[config.mk]
export PLATFORM = asap7
export DESIGN_NAME = id_scoreboard
export DESIGN_NICKNAME = d
export VERILOG_FILES = /design/src/rtl/id_scoreboard.sv
export SDC_FILE = /design/constraint.sdc
export NUM_CORES = 1
export LEC_CHECK = 0
export BUFFER_PORTS_ARGS = -buffer_cell BUFx2_ASAP7_75t_R
export CAP_MARGIN = 20
export CORE_MARGIN = 2
export CORE_UTILIZATION = 55
export CORNER = BC
export DETAILED_ROUTE_END_ITERATION = 6
export PLACE_DENSITY = 0.78
export SYNTH_ARGS = -nofsm -noshare
export SYNTH_HDL_FRONTEND = slang
export SYNTH_SLANG_ARGS = --single-unit
[constraint.sdc]
# times in ps, capacitances in fF
create_clock -name clk -period 328 [get_ports clk]
set_input_delay 49.2 -clock clk [delete_from_list [all_inputs] [get_ports clk]]
set_output_delay 49.2 -clock clk [all_outputs]
set_load 3 [all_outputs]
[src/rtl/id_scoreboard.sv]
// ID-stage register scoreboard.
// Each architectural register has a countdown of the cycles left until its
// pending result can be forwarded. An instruction stalls when it reads a
// register that is still counting (RAW). It also stalls when its own write
// would finish no later than a write already in flight (WAW). The block also
// keeps a saturating count of stall cycles.
module id_scoreboard #(
    parameter int NREG  = 32,
    parameter int IDXW  = 5,
    parameter int NSRC  = 2,
    parameter int LAT_W = 3
) (
    input  logic                 clk,
    input  logic                 rstn,
    input  logic                 id_valid,
    input  logic                 id_flush,
    input  logic                 ex_ready,
    input  logic [NSRC-1:0]      src_en,
    input  logic [NSRC*IDXW-1:0] src_idx,
    input  logic                 rd_en,
    input  logic [IDXW-1:0]      rd_idx,
    input  logic [LAT_W-1:0]     rd_lat,
    input  logic                 stall_cnt_clr,
    output logic                 id_ready,
    output logic                 id_fire,
    output logic                 stall,
    output logic [NSRC-1:0]      haz_src,
    output logic [NREG-1:0]      busy_vec,
    output logic [31:0]          stall_cnt
);

    typedef logic [LAT_W-1:0] cnt_t;

    cnt_t            cnt_q [NREG];
    cnt_t            cnt_d [NREG];
    logic [31:0]     stall_cnt_q;
    logic [31:0]     stall_cnt_d;
    logic [IDXW-1:0] src_k [NSRC];
    logic            rd_live;
    logic            waw;
    logic            hazard;
    cnt_t            lat_eff;

    function automatic cnt_t sat_dec(input cnt_t c);
        return (c == '0) ? '0 : c - cnt_t'(1);
    endfunction

    function automatic logic [31:0] sat_inc32(input logic [31:0] c);
        return (c == '1) ? c : c + 32'd1;
    endfunction

    // x0 and any index beyond the register file are never tracked
    function automatic logic idx_tracked(input logic [IDXW-1:0] idx);
        return (idx != '0) && (int'(idx) < NREG);
    endfunction

    // RAW check per source operand, using the state before this edge so an
    // instruction never waits on its own write
    always_comb begin
        haz_src = '0;
        for (int k = 0; k < NSRC; k++) begin
            src_k[k]   = src_idx[k*IDXW +: IDXW];
            haz_src[k] = src_en[k] && idx_tracked(src_k[k]) && (cnt_q[src_k[k]] != '0);
        end
    end

    // WAW check and issue handshake; a flush suppresses both stall and fire
    always_comb begin
        lat_eff  = (rd_lat == '0) ? cnt_t'(1) : rd_lat;
        rd_live  = rd_en && idx_tracked(rd_idx);
        waw      = rd_live && (cnt_q[rd_idx] >= lat_eff);
        hazard   = (|haz_src) || waw;
        stall    = id_valid && !id_flush && hazard;
        id_ready = ex_ready && !hazard;
        id_fire  = id_valid && !id_flush && ex_ready && !hazard;
    end

    // Countdown advances only with the pipe; a new issue overrides the decrement
    always_comb begin
        for (int r = 0; r < NREG; r++) begin
            cnt_d[r] = cnt_q[r];
            if (ex_ready) begin
                cnt_d[r] = sat_dec(cnt_q[r]);
            end
        end
        if (id_fire && rd_live) begin
            cnt_d[rd_idx] = lat_eff - cnt_t'(1);
        end
        cnt_d[0] = '0;
    end

    // Busy flags mirror the nonzero countdowns
    always_comb begin
        for (int r = 0; r < NREG; r++) begin
            busy_vec[r] = (cnt_q[r] != '0);
        end
        busy_vec[0] = 1'b0;
    end

    // Stall-cycle counter: clear beats increment, counts even while frozen
    always_comb begin
        stall_cnt_d = stall_cnt_q;
        if (stall_cnt_clr) begin
            stall_cnt_d = '0;
        end else if (stall) begin
            stall_cnt_d = sat_inc32(stall_cnt_q);
        end
    end

    // State registers; reset drops every pending entry at once
    always_ff @(posedge clk or negedge rstn) begin
        if (!rstn) begin
            for (int r = 0; r < NREG; r++) begin
                cnt_q[r] <= '0;
            end
            stall_cnt_q <= '0;
        end else begin
            for (int r = 0; r < NREG; r++) begin
                cnt_q[r] <= cnt_d[r];
            end
            stall_cnt_q <= stall_cnt_d;
        end
    end

    assign stall_cnt = stall_cnt_q;

endmodule

Word level (Yosys, flattened, before mapping):

Cells that the tools add are included.

* register bits: 125
* memory bits (writable): 0
* latch bits: 0
* memories: 0
* memory bits (read-only): 0
* output and inout bits: 69
* word-level logic and storage cells: 241
* input port bits: 27

* bitwise logic cells: 3
* magnitude comparators: 5
* muxes and demuxes: 79
* add/subtract/negate cells: 33
* div/mod/pow operators: 0
* multiply operators: 0
* eq/ne operators: 2
* reduce and logical (&&, ||, !) cells: 87
* shift-type cells: 0

Operators with widths (count)
* $mux W3: 70
* $reduce_bool A3 Y1: 33
* $bwmux W96: 1
* $logic_not A3 Y1: 32
* $mux W32: 3
* $sub A3 B1 Y3 const B: 32
* $mux W93: 1
* $bmux W3 S5: 3
* $add A32 B1 Y32 const B: 1
* $eq A32 B32 Y1 const B: 1
* $ge A6 B6 Y1 const B: 3
* $not A5 Y6: 3
* $demux W3 S5: 1
* $reduce_bool A5 Y1: 3
* $logic_and A1 B1 Y1: 13
* $lt A6 B1 Y1 const B: 1
* $ge A3 B3 Y1: 1
* $logic_not A1 Y1: 2
* $ne A2 B2 Y1 const B: 1
* $reduce_and A2 Y1: 1
* $reduce_bool A2 Y1: 1
* $reduce_or A2 Y1: 1
* $logic_or A1 B1 Y1: 1

Depth between registers and ports, before layout:

Gate-level depths: netlist of run 1.

* depth in word-level cells: 12
* mapped depth: 14
* gate-level depth less buffers: 11

Least setup slack after synthesis of run 1:

Ideal clock, no wire load.

* kind: input to output
* start: in rd_idx[1]
* end: out id_fire
* cell stages on the path: 13
* buffers on the path: 4
* arrival time: 305.7 ps
* data required time: 278.8 ps
* slack: -26.9 ps
* cells stage by stage: BUFx6f > BUFx12f > NAND2x1 > OA211x2 > OA21x2 > OR4x1 > NOR3x1 > OA22x2 > AOI221x1 > NOR2x1 > BUFx2 > BUFx2 > AND3x1

* longest elaborated chain between the ends: 9
* elaborated cells between the ends (all ways): 11
* classes of those cells: order compare: 1; mux: 3; bitwise: 1; reduce/logical: 6

RTL lines
* from (decl): RTL line 21 `input logic [IDXW-1:0] rd_idx,`
* $not A5 Y6 (implied by the code): RTL line 71 `waw = rd_live && (cnt_q[rd_idx] >= lat_eff);`
* $bmux W3 S5: RTL line 71
* $mux W3 (implied by the code) (2 in series): RTL line 71
* $ge A3 B3 Y1: RTL line 71
* $logic_and A1 B1 Y1 *: RTL line 71
* $logic_or A1 B1 Y1 *: RTL line 72 `hazard = (|haz_src) || waw;`
* $logic_not A1 Y1 *: RTL line 75 `id_fire = id_valid && !id_flush && ex_ready && !hazard;`
* $logic_and A1 B1 Y1 *: RTL line 75
* to (decl): RTL line 25 `output logic id_fire,`

Mark *: on every way between the ends. The rest lies on a longest branch, timed or not. The select of a mux whose other input is x is not followed.

Worst setup path in the final report of run 1:

* start: reg cnt_q[12] in the netlist's numbering
* end: out stall

* longest elaborated chain between the ends: 8
* elaborated cells between the ends (all ways): 18
* classes of those cells: order compare: 1; mux: 9; reduce/logical: 8

RTL lines
* from (decl): RTL line 34 `cnt_t cnt_q [NREG];`
* from (signal, indexed assignment): RTL line 119 `cnt_q[r] <= cnt_d[r];`
* branches (longest 6 deep; another with $ge A3 B3 Y1)
* $logic_or A1 B1 Y1 *: RTL line 72
* $logic_and A1 B1 Y1 *: RTL line 73 `stall = id_valid && !id_flush && hazard;`
* to (decl): RTL line 26 `output logic stall,`

Every way passes the cells marked *. The select of a mux whose other input is x is not followed.

==> impl_metrics.env, run 1 <==
export IMPL_drtIter0Drc=398
export IMPL_grt_pass1_wl_um=6560
export IMPL_gp_congestion=0.637
export IMPL_fin_area_um2=184
export IMPL_p_comb_share_pct=41.6
export IMPL_finalHoldViolCount=0
export IMPL_multi_input_area_um2=88.0
export IMPL_wire_per_inst_um=2.53
export IMPL_avgSynthCellArea_um2=0.119
export IMPL_hp_class="in2async"
export IMPL_final_nets=1618
export IMPL_synthArstFlopShare_pct=100
export IMPL_die_h_um=20.6
export IMPL_synthToLayoutAreaGrowth_pct=21.7
export IMPL_wl_um=4370
export IMPL_fp_coreArea_um2=267
export IMPL_vias=13900
export IMPL_fmax_ghz=2.72
export IMPL_drive_gt1_share_pct=35.7
export IMPL_swShare_pct=40.5
export IMPL_path_clk_slew_ps=15
export IMPL_rsz0062_at_grt="yes"
export IMPL_path_cells="NAND2x1 > OA211x2 > OA21x2 > OR4x1 > NOR3x1 > OA22x2 > AOI221x1 > BUFx3 > OR2x2 > AND2x4 > BUFx6f"
export IMPL_outcome="finished with violations"
export IMPL_clock_sinks=125
export IMPL_postRouteAntennaNets=0
export IMPL_setup_ws_ps=-40.2
export IMPL_finClkSkew_ps=9.62
export IMPL_synthCells=1273
export IMPL_place_area_um2=172
export IMPL_cts_made_buffers=17
export IMPL_first_global_vias=12200
export IMPL_dieArea_um2=423
export IMPL_violations="setup timing"
export IMPL_htreeDepth=4
export IMPL_ys_warnings_count=1
export IMPL_drv_cap=0
export IMPL_ys_seq_elements=125
export IMPL_clkLatencyLatePin_ps=68
export IMPL_register_area_um2=47.4
export IMPL_path_class="reg2out"
export IMPL_grt_usage_pct=11.9
export IMPL_internal_power_mw=1.10
export IMPL_p_sw_mw=0.745
export IMPL_sequentialPowerShare_pct=22.6
export IMPL_remaining_drc_errors=0
export IMPL_grt_max_degree=63
export IMPL_netlist_area_leader_share_pct=31.4
export IMPL_tightest_slew_ps=172
export IMPL_cp_max_fo=4
export IMPL_cts_tree="done"
export IMPL_vias_per_cell=8.09
export IMPL_p_per_area_nw_per_um2=10000
export IMPL_syn_area_um2=151
export IMPL_numPortBuffers=94
export IMPL_required_ps=279
export IMPL_firstDrtPassIters=4
export IMPL_peakVddDrop_uv=4660
export IMPL_fp_row_count=60
export IMPL_start_util_pct=56.6
export IMPL_synth_most_common_cell="INVx1"
export IMPL_clock_root_buffer="BUFx4"
export IMPL_synth_ff_type="DFFASRHQNx1"
export IMPL_dpl_hpwl_um=3200
export IMPL_drv_slew=0
export IMPL_ys_top_cells_by_count="INVx1, AO21x1, DFFASRHQNx1"
export IMPL_clkPwrFrac_pct=35.8
export IMPL_p_leak_nw=118
export IMPL_slowest_stage="DFFASRHQNx1"
export IMPL_synth_distinct_cells=37
export IMPL_diodes=0
export IMPL_yosys_top_cells_area="DFFASRHQNx1, OA21x2, AO21x1"
export IMPL_end_kind="primary output"
export IMPL_arrival_ps=319
export IMPL_synth_seq_area_share_pct=31.4
export IMPL_min_period_ps=368
export IMPL_yosysTopAreaCell="DFFASRHQNx1"
export IMPL_slowest_delay_ps=54
export IMPL_report_final_setup_viol=80
export IMPL_gr_total_overflow=0
export IMPL_cp_start_kind="register"
export IMPL_die_x_um=20.6
export IMPL_fillers=1363
export IMPL_io_pins=96
export IMPL_cts_buffer_depth=2
export IMPL_fin_util_pct=68.8
export IMPL_period_share_pct=112
export IMPL_slew_headroom_pct=46.2
power by group through the flow:
stage | clock, mW | sequential [mW] | combinational (mW)
2_1_floorplan | 0 | 0.432 | 0.498
3_3_place_gp | 0 | 0.429 | 0.700
3_5_place_dp | 0 | 0.429 | 0.705
4_1_cts | 0.654 | 0.416 | 0.744
5_1_grt | 0.679 | 0.417 | 0.790
6_report | 0.658 | 0.416 | 0.766
final cells by class:
cell class | instances | area share, %
multi-input combinational | 875 | 47.9
sequential | 125 | 25.8
timing repair buffer | 279 | 13.7
inverter | 167 | 4.01
tie | 126 | 3.00
clock buffer | 19 | 2.06
tap | 120 | 1.91
clock inverter | 13 | 1.56
cells by family (layout without fill, tap and decap cells):
group,after synthesis,count (layout),synth area share [%]
and+or+nand+nor,439,439,27.0
AOI/OAI and AO/OA,435,435,30.8
buffers and inverters,271,478,10.6
DFF,125,125,31.4
other,2,126,0.0580
xor gates and xnor gates,1,1,0.106
registers in the layout, summed over array words and instances (netlist names):
name / count
stall_cnt: 32
cnt_q: 93
worst max-delay path, delay by kind of cell, from the launching register on:
family	cells	cell delay [ps]
simple gates	5	85
compound gates	4	78
flops	1	54
buf+inv	2	32
per-layer routing:
layer | track usage [%] | wire length, um
M7 | 0 | 0
M6 | 0 | 0
M5 | 2.95 | 134
M4 | 4.78 | 782
M3 | 24.1 | 2140
M2 | 26.2 | 1310
through the flow:
| step | total power [mW] | hold slack, ps | instances | setup slack, ps | TNS [ps] |
|---|---|---|---|---|---|
| final | 1.84 | 2.78 | 1724 | -40.2 | -906 |
| after global routing | 1.89 | 6.22 | 1724 | -46.7 | -1379 |
| after CTS | 1.81 | 1.16 | 1713 | -34.5 | -113 |
| after detailed placement | 1.13 | 44.8 | 1652 | -31.0 | -2848 |
| after global placement | 1.13 | 44.9 | 1652 | -28.1 | -2573 |
| after floorplan | 0.930 | 32.3 | 1397 | -10.8 | -18.9 |
cell usage in the layout, fill, tap and decap left out, drive strengths merged, types with 72 or more instances in the layout:
cell,count
OR3,75
AO21,128
INV,173
OA21,124
DFFASRHQN,125
BUF,298
NAND2,91
AND3,85
OA211,72
TIEHI,125
path summary, 6_finish.rpt:
check                         startpoint       endpoint  slack (ps)  cells after the start
hold / removal                      rstn  stall_cnt[20]           3                      2
hold reg to reg            stall_cnt[31]  stall_cnt[31]          46                      1
min in group clk           stall_cnt_clr  stall_cnt[31]          10                      3
setup reg to reg               cnt_q[70]      cnt_q[62]         -16                     15
max in group asynchronous           rstn      cnt_q[56]         229                      3
setup / recovery               cnt_q[12]          stall         -40                     11
timing repair:
action                                  4_1_cts  5_1_grt
gates resized for setup                       9       14
pin swaps                                    20       11
hold endpoints to repair                      0       13
setup buffers                                29        8
hold buffers                                  0        2
gates cloned                                  0        2
endpoints found under the setup margin        3      101
Note: power is estimated with default switching activity, not from simulation.
==> run 2, diff against run 1 <==
--- a/config.mk
+++ b/config.mk
@@ -12,6 +12,7 @@
 export CORNER = BC
 export DETAILED_ROUTE_END_ITERATION = 6
 export PLACE_DENSITY = 0.78
+export SKIP_LAST_GASP = 1
 export SYNTH_ARGS = -nofsm -noshare
 export SYNTH_HDL_FRONTEND = slang
 export SYNTH_SLANG_ARGS = --single-unit
==> impl_metrics.env, run 2 (synthesized netlist as in run 1, its figures left out) <==
export IMPL_end_kind="primary output"
export IMPL_cp_start_kind="register"
export IMPL_finalHoldViolCount=0
export IMPL_p_per_area_nw_per_um2=10000
export IMPL_setup_ws_ps=-41.6
export IMPL_die_x_um=20.6
export IMPL_final_common_cell="INVx1"
export IMPL_rsz0062_at_grt="yes"
export IMPL_wl_m3_um=2150
export IMPL_wire_per_inst_um=2.54
export IMPL_p_leak_nw=119
export IMPL_grt_pass1_wl_um=6550
export IMPL_route_m4_wl_um=786
export IMPL_crit_reg2reg_capture="cnt_q[67]"
export IMPL_clock_root_buffer="BUFx4"
export IMPL_firstDrtPassIters=6
export IMPL_fp_coreArea_um2=267
export IMPL_power_mw=1.84
export IMPL_remaining_drc_errors=0
export IMPL_hp_class="in2async"
export IMPL_ff2ff_setup_slack_ps=-21
export IMPL_tightest_slew_ps=172
export IMPL_cts_made_buffers=17
export IMPL_fillers=1359
export IMPL_reg2reg_depth=15
export IMPL_finClkSkew_ps=10.2
export IMPL_gr_total_overflow=0
export IMPL_gp_congestion=0.637
export IMPL_path_class="reg2out"
export IMPL_die_h_um=20.6
export IMPL_io_pins=96
export IMPL_r2r_start="cnt_q[71]"
export IMPL_wl_m2_um=1320
export IMPL_period_share_pct=113
export IMPL_slew_headroom_pct=46.3
export IMPL_htreeDepth=4
export IMPL_cts_buffer_depth=2
export IMPL_vias_per_cell=8.03
export IMPL_min_period_ps=370
export IMPL_largest_reg_flops=93
export IMPL_fmax_ghz=2.71
export IMPL_fp_row_count=60
export IMPL_postRouteAntennaNets=0
export IMPL_clkLatencyLatePin_ps=69
export IMPL_first_global_vias=12100
export IMPL_synthToLayoutAreaGrowth_pct=21.9
export IMPL_drv_cap=0
export IMPL_drtIter0Drc=385
export IMPL_wl_um=4400
export IMPL_final_cell_mix="INVx1, BUFx3, AO21x1"
export IMPL_outcome="finished with violations"
export IMPL_hold_ws_ps=0.231
export IMPL_arrival_ps=320
export IMPL_clock_sinks=125
export IMPL_required_ps=279
export IMPL_grt_max_degree=63
export IMPL_peakVddDrop_uv=4680
export IMPL_path_clk_slew_ps=16
export IMPL_largest_register="cnt_q"
export IMPL_cts_tree="done"
export IMPL_drive_gt1_share_pct=35.8
export IMPL_cp_max_fo=4
export IMPL_numPortBuffers=94
export IMPL_violations="setup timing"
export IMPL_dpl_hpwl_um=3200
export IMPL_report_final_setup_viol=78
export IMPL_fin_util_pct=69.0
export IMPL_diodes=0
export IMPL_grt_usage_pct=11.9
export IMPL_dpl_cell_count=1652
export IMPL_final_nets=1621
export IMPL_vias=13900
export IMPL_final_cells=1727
export IMPL_drv_slew=0
export IMPL_start_util_pct=56.6
export IMPL_dieArea_um2=423
## run 2: timing repair
item | 4_1_cts | 5_1_grt
setup endpoints to repair | 3 | 101
hold buffers | 0 | 2
gates resized for setup | 9 | 11
pin swaps | 8 | 16
hold endpoints to repair | 0 | 13
setup buffers | 29 | 12
gates cloned | 0 | 1
## run 2: metal layers
layer / share of wire [%] / GRT usage (%)
M2: 30 / 26.3
M3: 49 / 24.0
M4: 18 / 4.78
M5: 3.3 / 2.95
M6: 0 / 0
M7: 0 / 0
## run 2: report_power, final
| part | switching [mW] | total (mW) | internal, mW |
|---|---|---|---|
| Sequential | 0.0391 | 0.416 | 0.377 |
| Combinational | 0.405 | 0.767 | 0.361 |
| Clock | 0.302 | 0.660 | 0.358 |
| Total | 0.747 | 1.84 | 1.10 |
## run 2: worst max path at each step
stage                         start        end  slack [ps]
after floorplan           rd_idx[1]    id_fire         -11
after global placement    rd_idx[1]  cnt_q[28]         -28
after detailed placement  rd_idx[1]  cnt_q[42]         -31
after CTS                 cnt_q[12]      stall         -35
after global routing      cnt_q[70]      stall         -47
final                     cnt_q[12]      stall         -42
## run 2: final cells by class
class	instances	area [um2]	share of cell area, %
tie	126	5.51	2.99
multi-input combinational	875	88.0	47.8
clock buffer	19	3.78	2.05
tap	120	3.50	1.90
sequential	125	47.4	25.7
clock inverter	13	2.87	1.56
timing repair buffer	282	25.6	13.9
inverter	167	7.36	4.00
## run 2: per-stage QoR
step | instance area (um2) | worst slack [ps] | setup TNS, ps
after global routing | 184 | -47.3 | -1547
after CTS | 182 | -34.5 | -161
final | 184 | -41.6 | -1042
after global placement | 172 | -28.1 | -2573
after detailed placement | 172 | -31.0 | -2848
after floorplan | 157 | -10.8 | -18.9
## run 2: critical path, stage by stage (launching register included)
cell and delay, ps:
DFFASRHQNx1 55, NAND2x1 9, OA211x2 26, OA21x2 17
OR4x1 30, NOR3x1 13, OA22x2 18, AOI221x1 17
BUFx3 20, OR2x2 19, AND2x4 15, BUFx6f 12
==> run 3, diff against run 2 <==
--- a/config.mk
+++ b/config.mk
@@ -8,10 +8,11 @@
 export BUFFER_PORTS_ARGS = -buffer_cell BUFx2_ASAP7_75t_R
 export CAP_MARGIN = 20
 export CORE_MARGIN = 2
-export CORE_UTILIZATION = 55
+export CORE_UTILIZATION = 56
 export CORNER = BC
+export CTS_BUF_LIST = BUFx8_ASAP7_75t_R
 export DETAILED_ROUTE_END_ITERATION = 6
-export PLACE_DENSITY = 0.78
+export PLACE_DENSITY = 0.79
 export SKIP_LAST_GASP = 1
 export SYNTH_ARGS = -nofsm -noshare
 export SYNTH_HDL_FRONTEND = slang
==> impl_metrics.env, run 3 (synthesized netlist as in run 1, its figures left out) <==
export IMPL_outcome="finished with violations"
export IMPL_violations="setup timing"
export IMPL_final_nets=1597
export IMPL_gr_total_overflow=0
export IMPL_path_clk_slew_ps=15
export IMPL_drv_cap=0
export IMPL_swShare_pct=42.5
export IMPL_fmax_ghz=2.84
export IMPL_drtIter0Drc=348
export IMPL_drv_slew=0
export IMPL_internal_power_mw=0.976
export IMPL_dieArea_um2=417
export IMPL_p_comb_share_pct=42.7
export IMPL_hp_class="in2async"
export IMPL_place_area_um2=171
export IMPL_largest_register="cnt_q"
export IMPL_grt_pass1_wl_um=6450
export IMPL_fp_row_count=60
export IMPL_numPortBuffers=94
export IMPL_vias=13700
export IMPL_path_class="reg2out"
export IMPL_die_h_um=20.4
export IMPL_period_share_pct=108
export IMPL_end_kind="primary output"
export IMPL_cp_start_kind="register"
export IMPL_final_common_cell="INVx1"
export IMPL_finClkSkew_ps=4.81
export IMPL_crit_start="cnt_q[91]"
export IMPL_fillers=1417
export IMPL_arrival_ps=303
export IMPL_tightest_slew_ps=219
export IMPL_r2r_start="cnt_q[91]"
export IMPL_largest_reg_flops=93
export IMPL_first_global_vias=12000
export IMPL_p_leak_nw=115
export IMPL_remaining_drc_errors=0
export IMPL_finalHoldViolCount=0
export IMPL_clock_sinks=125
export IMPL_postRouteAntennaNets=0
export IMPL_peakVddDrop_uv=4530
export IMPL_cp_max_fo=7
export IMPL_cts_tree="done"
export IMPL_power_mw=1.70
export IMPL_die_x_um=20.4
export IMPL_final_cell_mix="INVx1, BUFx3, AO21x1"
export IMPL_drive_gt1_share_pct=35.0
export IMPL_sequentialPowerShare_pct=24.4
export IMPL_clkPwrFrac_pct=32.9
export IMPL_fp_coreArea_um2=265
export IMPL_clock_root_buffer="BUFx8"
export IMPL_rsz0062_at_grt="yes"
export IMPL_wire_per_inst_um=2.52
export IMPL_slew_headroom_pct=31.6
export IMPL_dpl_hpwl_um=3230
export IMPL_fin_area_um2=181
export IMPL_firstDrtPassIters=4
export IMPL_grt_max_degree=76
export IMPL_p_sw_mw=0.723
export IMPL_required_ps=279
export IMPL_synthToLayoutAreaGrowth_pct=20.0
export IMPL_gp_congestion=0.640
export IMPL_clkLatencyLatePin_ps=51
export IMPL_wl_um=4290
export IMPL_p_per_area_nw_per_um2=9380
export IMPL_cts_buffer_depth=2
export IMPL_vias_per_cell=8.06
export IMPL_min_period_ps=353
export IMPL_start_util_pct=56.9
export IMPL_cts_made_buffers=17
export IMPL_grt_usage_pct=12.2
export IMPL_diodes=0
export IMPL_setup_ws_ps=-24.6
export IMPL_fin_util_pct=68.3
export IMPL_htreeDepth=4
export IMPL_io_pins=96
export IMPL_report_final_setup_viol=5
-- run 3: cell types whose count changed in the layout (fill, tap and decap cells not counted), moves of 3 or more --
cell / delta
BUFx10: -16
BUFx8: +16
AND3x2: +3
BUFx3: -19
AND3x1: -4
-- run 3: layout make-up --
cell class / instances / area [um2] / share of cell area, %
tap: 120 / 3.50 / 1.93
tie: 126 / 5.51 / 3.04
clock buffer: 17 / 2.97 / 1.64
multi-input combinational: 875 / 88.0 / 48.6
sequential: 125 / 47.4 / 26.2
clock inverter: 15 / 2.80 / 1.55
inverter: 167 / 7.41 / 4.09
timing repair buffer: 258 / 23.6 / 13.0
-- run 3: power by group through the flow --
stage / Clock, mW / Sequential, mW / Combinational (mW)
3_5_place_dp: 0 / 0.431 / 0.671
2_1_floorplan: 0 / 0.432 / 0.498
6_report: 0.559 / 0.415 / 0.725
3_3_place_gp: 0 / 0.430 / 0.666
5_1_grt: 0.578 / 0.417 / 0.750
4_1_cts: 0.558 / 0.415 / 0.705
-- run 3: path summary, 6_finish.rpt --
path,end,slack [ps],cells after the start
max,id_fire,-25,10
min,cnt_q[47],11,1
max reg2reg,cnt_q[36],-0.5,13
min reg2reg,stall_cnt[31],45,1
max in group asynchronous,stall_cnt[5],195,2
min in group clk,stall_cnt[31],16,2
-- run 3: critical path, cell delays in order, from the launching register on --
cell	delay, ps
DFFASRHQNx1	56
NAND3x1	25
OR2x2	18
AO32x1	21
AO221x1	23
OA21x2	15
OA31x2	24
OR2x6	20
NOR2x2	13
AND3x4	21
BUFx6f	13
-- run 3: per-layer routing --
metal | part of all wire (%) | routed length [um] | GRT usage, % | vias to the layer above
M1 | - | - | - | 4959
M6 | 0 | 0 | 0 | 0
M3 | 49 | 2120 | 25.0 | 1294
M4 | 18 | 768 | 4.56 | 127
M7 | 0 | 0 | 0 | -
M2 | 30 | 1290 | 27.3 | 7343
M5 | 2.6 | 111 | 2.37 | 2
-- run 3: what timing repair did --
item,CTS,global route
pin swaps,12,6
setup buffers,24,11
hold buffers,0,0
resized for setup,16,7
endpoints found under the setup margin,3,29
-- run 3: metrics by stage --
stage	cells	hold WS (ps)	setup TNS [ps]	worst slack (ps)
2_1_floorplan	1397	32.3	-18.9	-10.8
3_3_place_gp	1636	44.6	-1479	-18.2
3_5_place_dp	1636	44.6	-1725	-21.1
4_1_cts	1692	14.9	-60.1	-21.4
5_1_grt	1703	9.04	-98.8	-30.8
6_report	1703	11.0	-71.0	-24.6
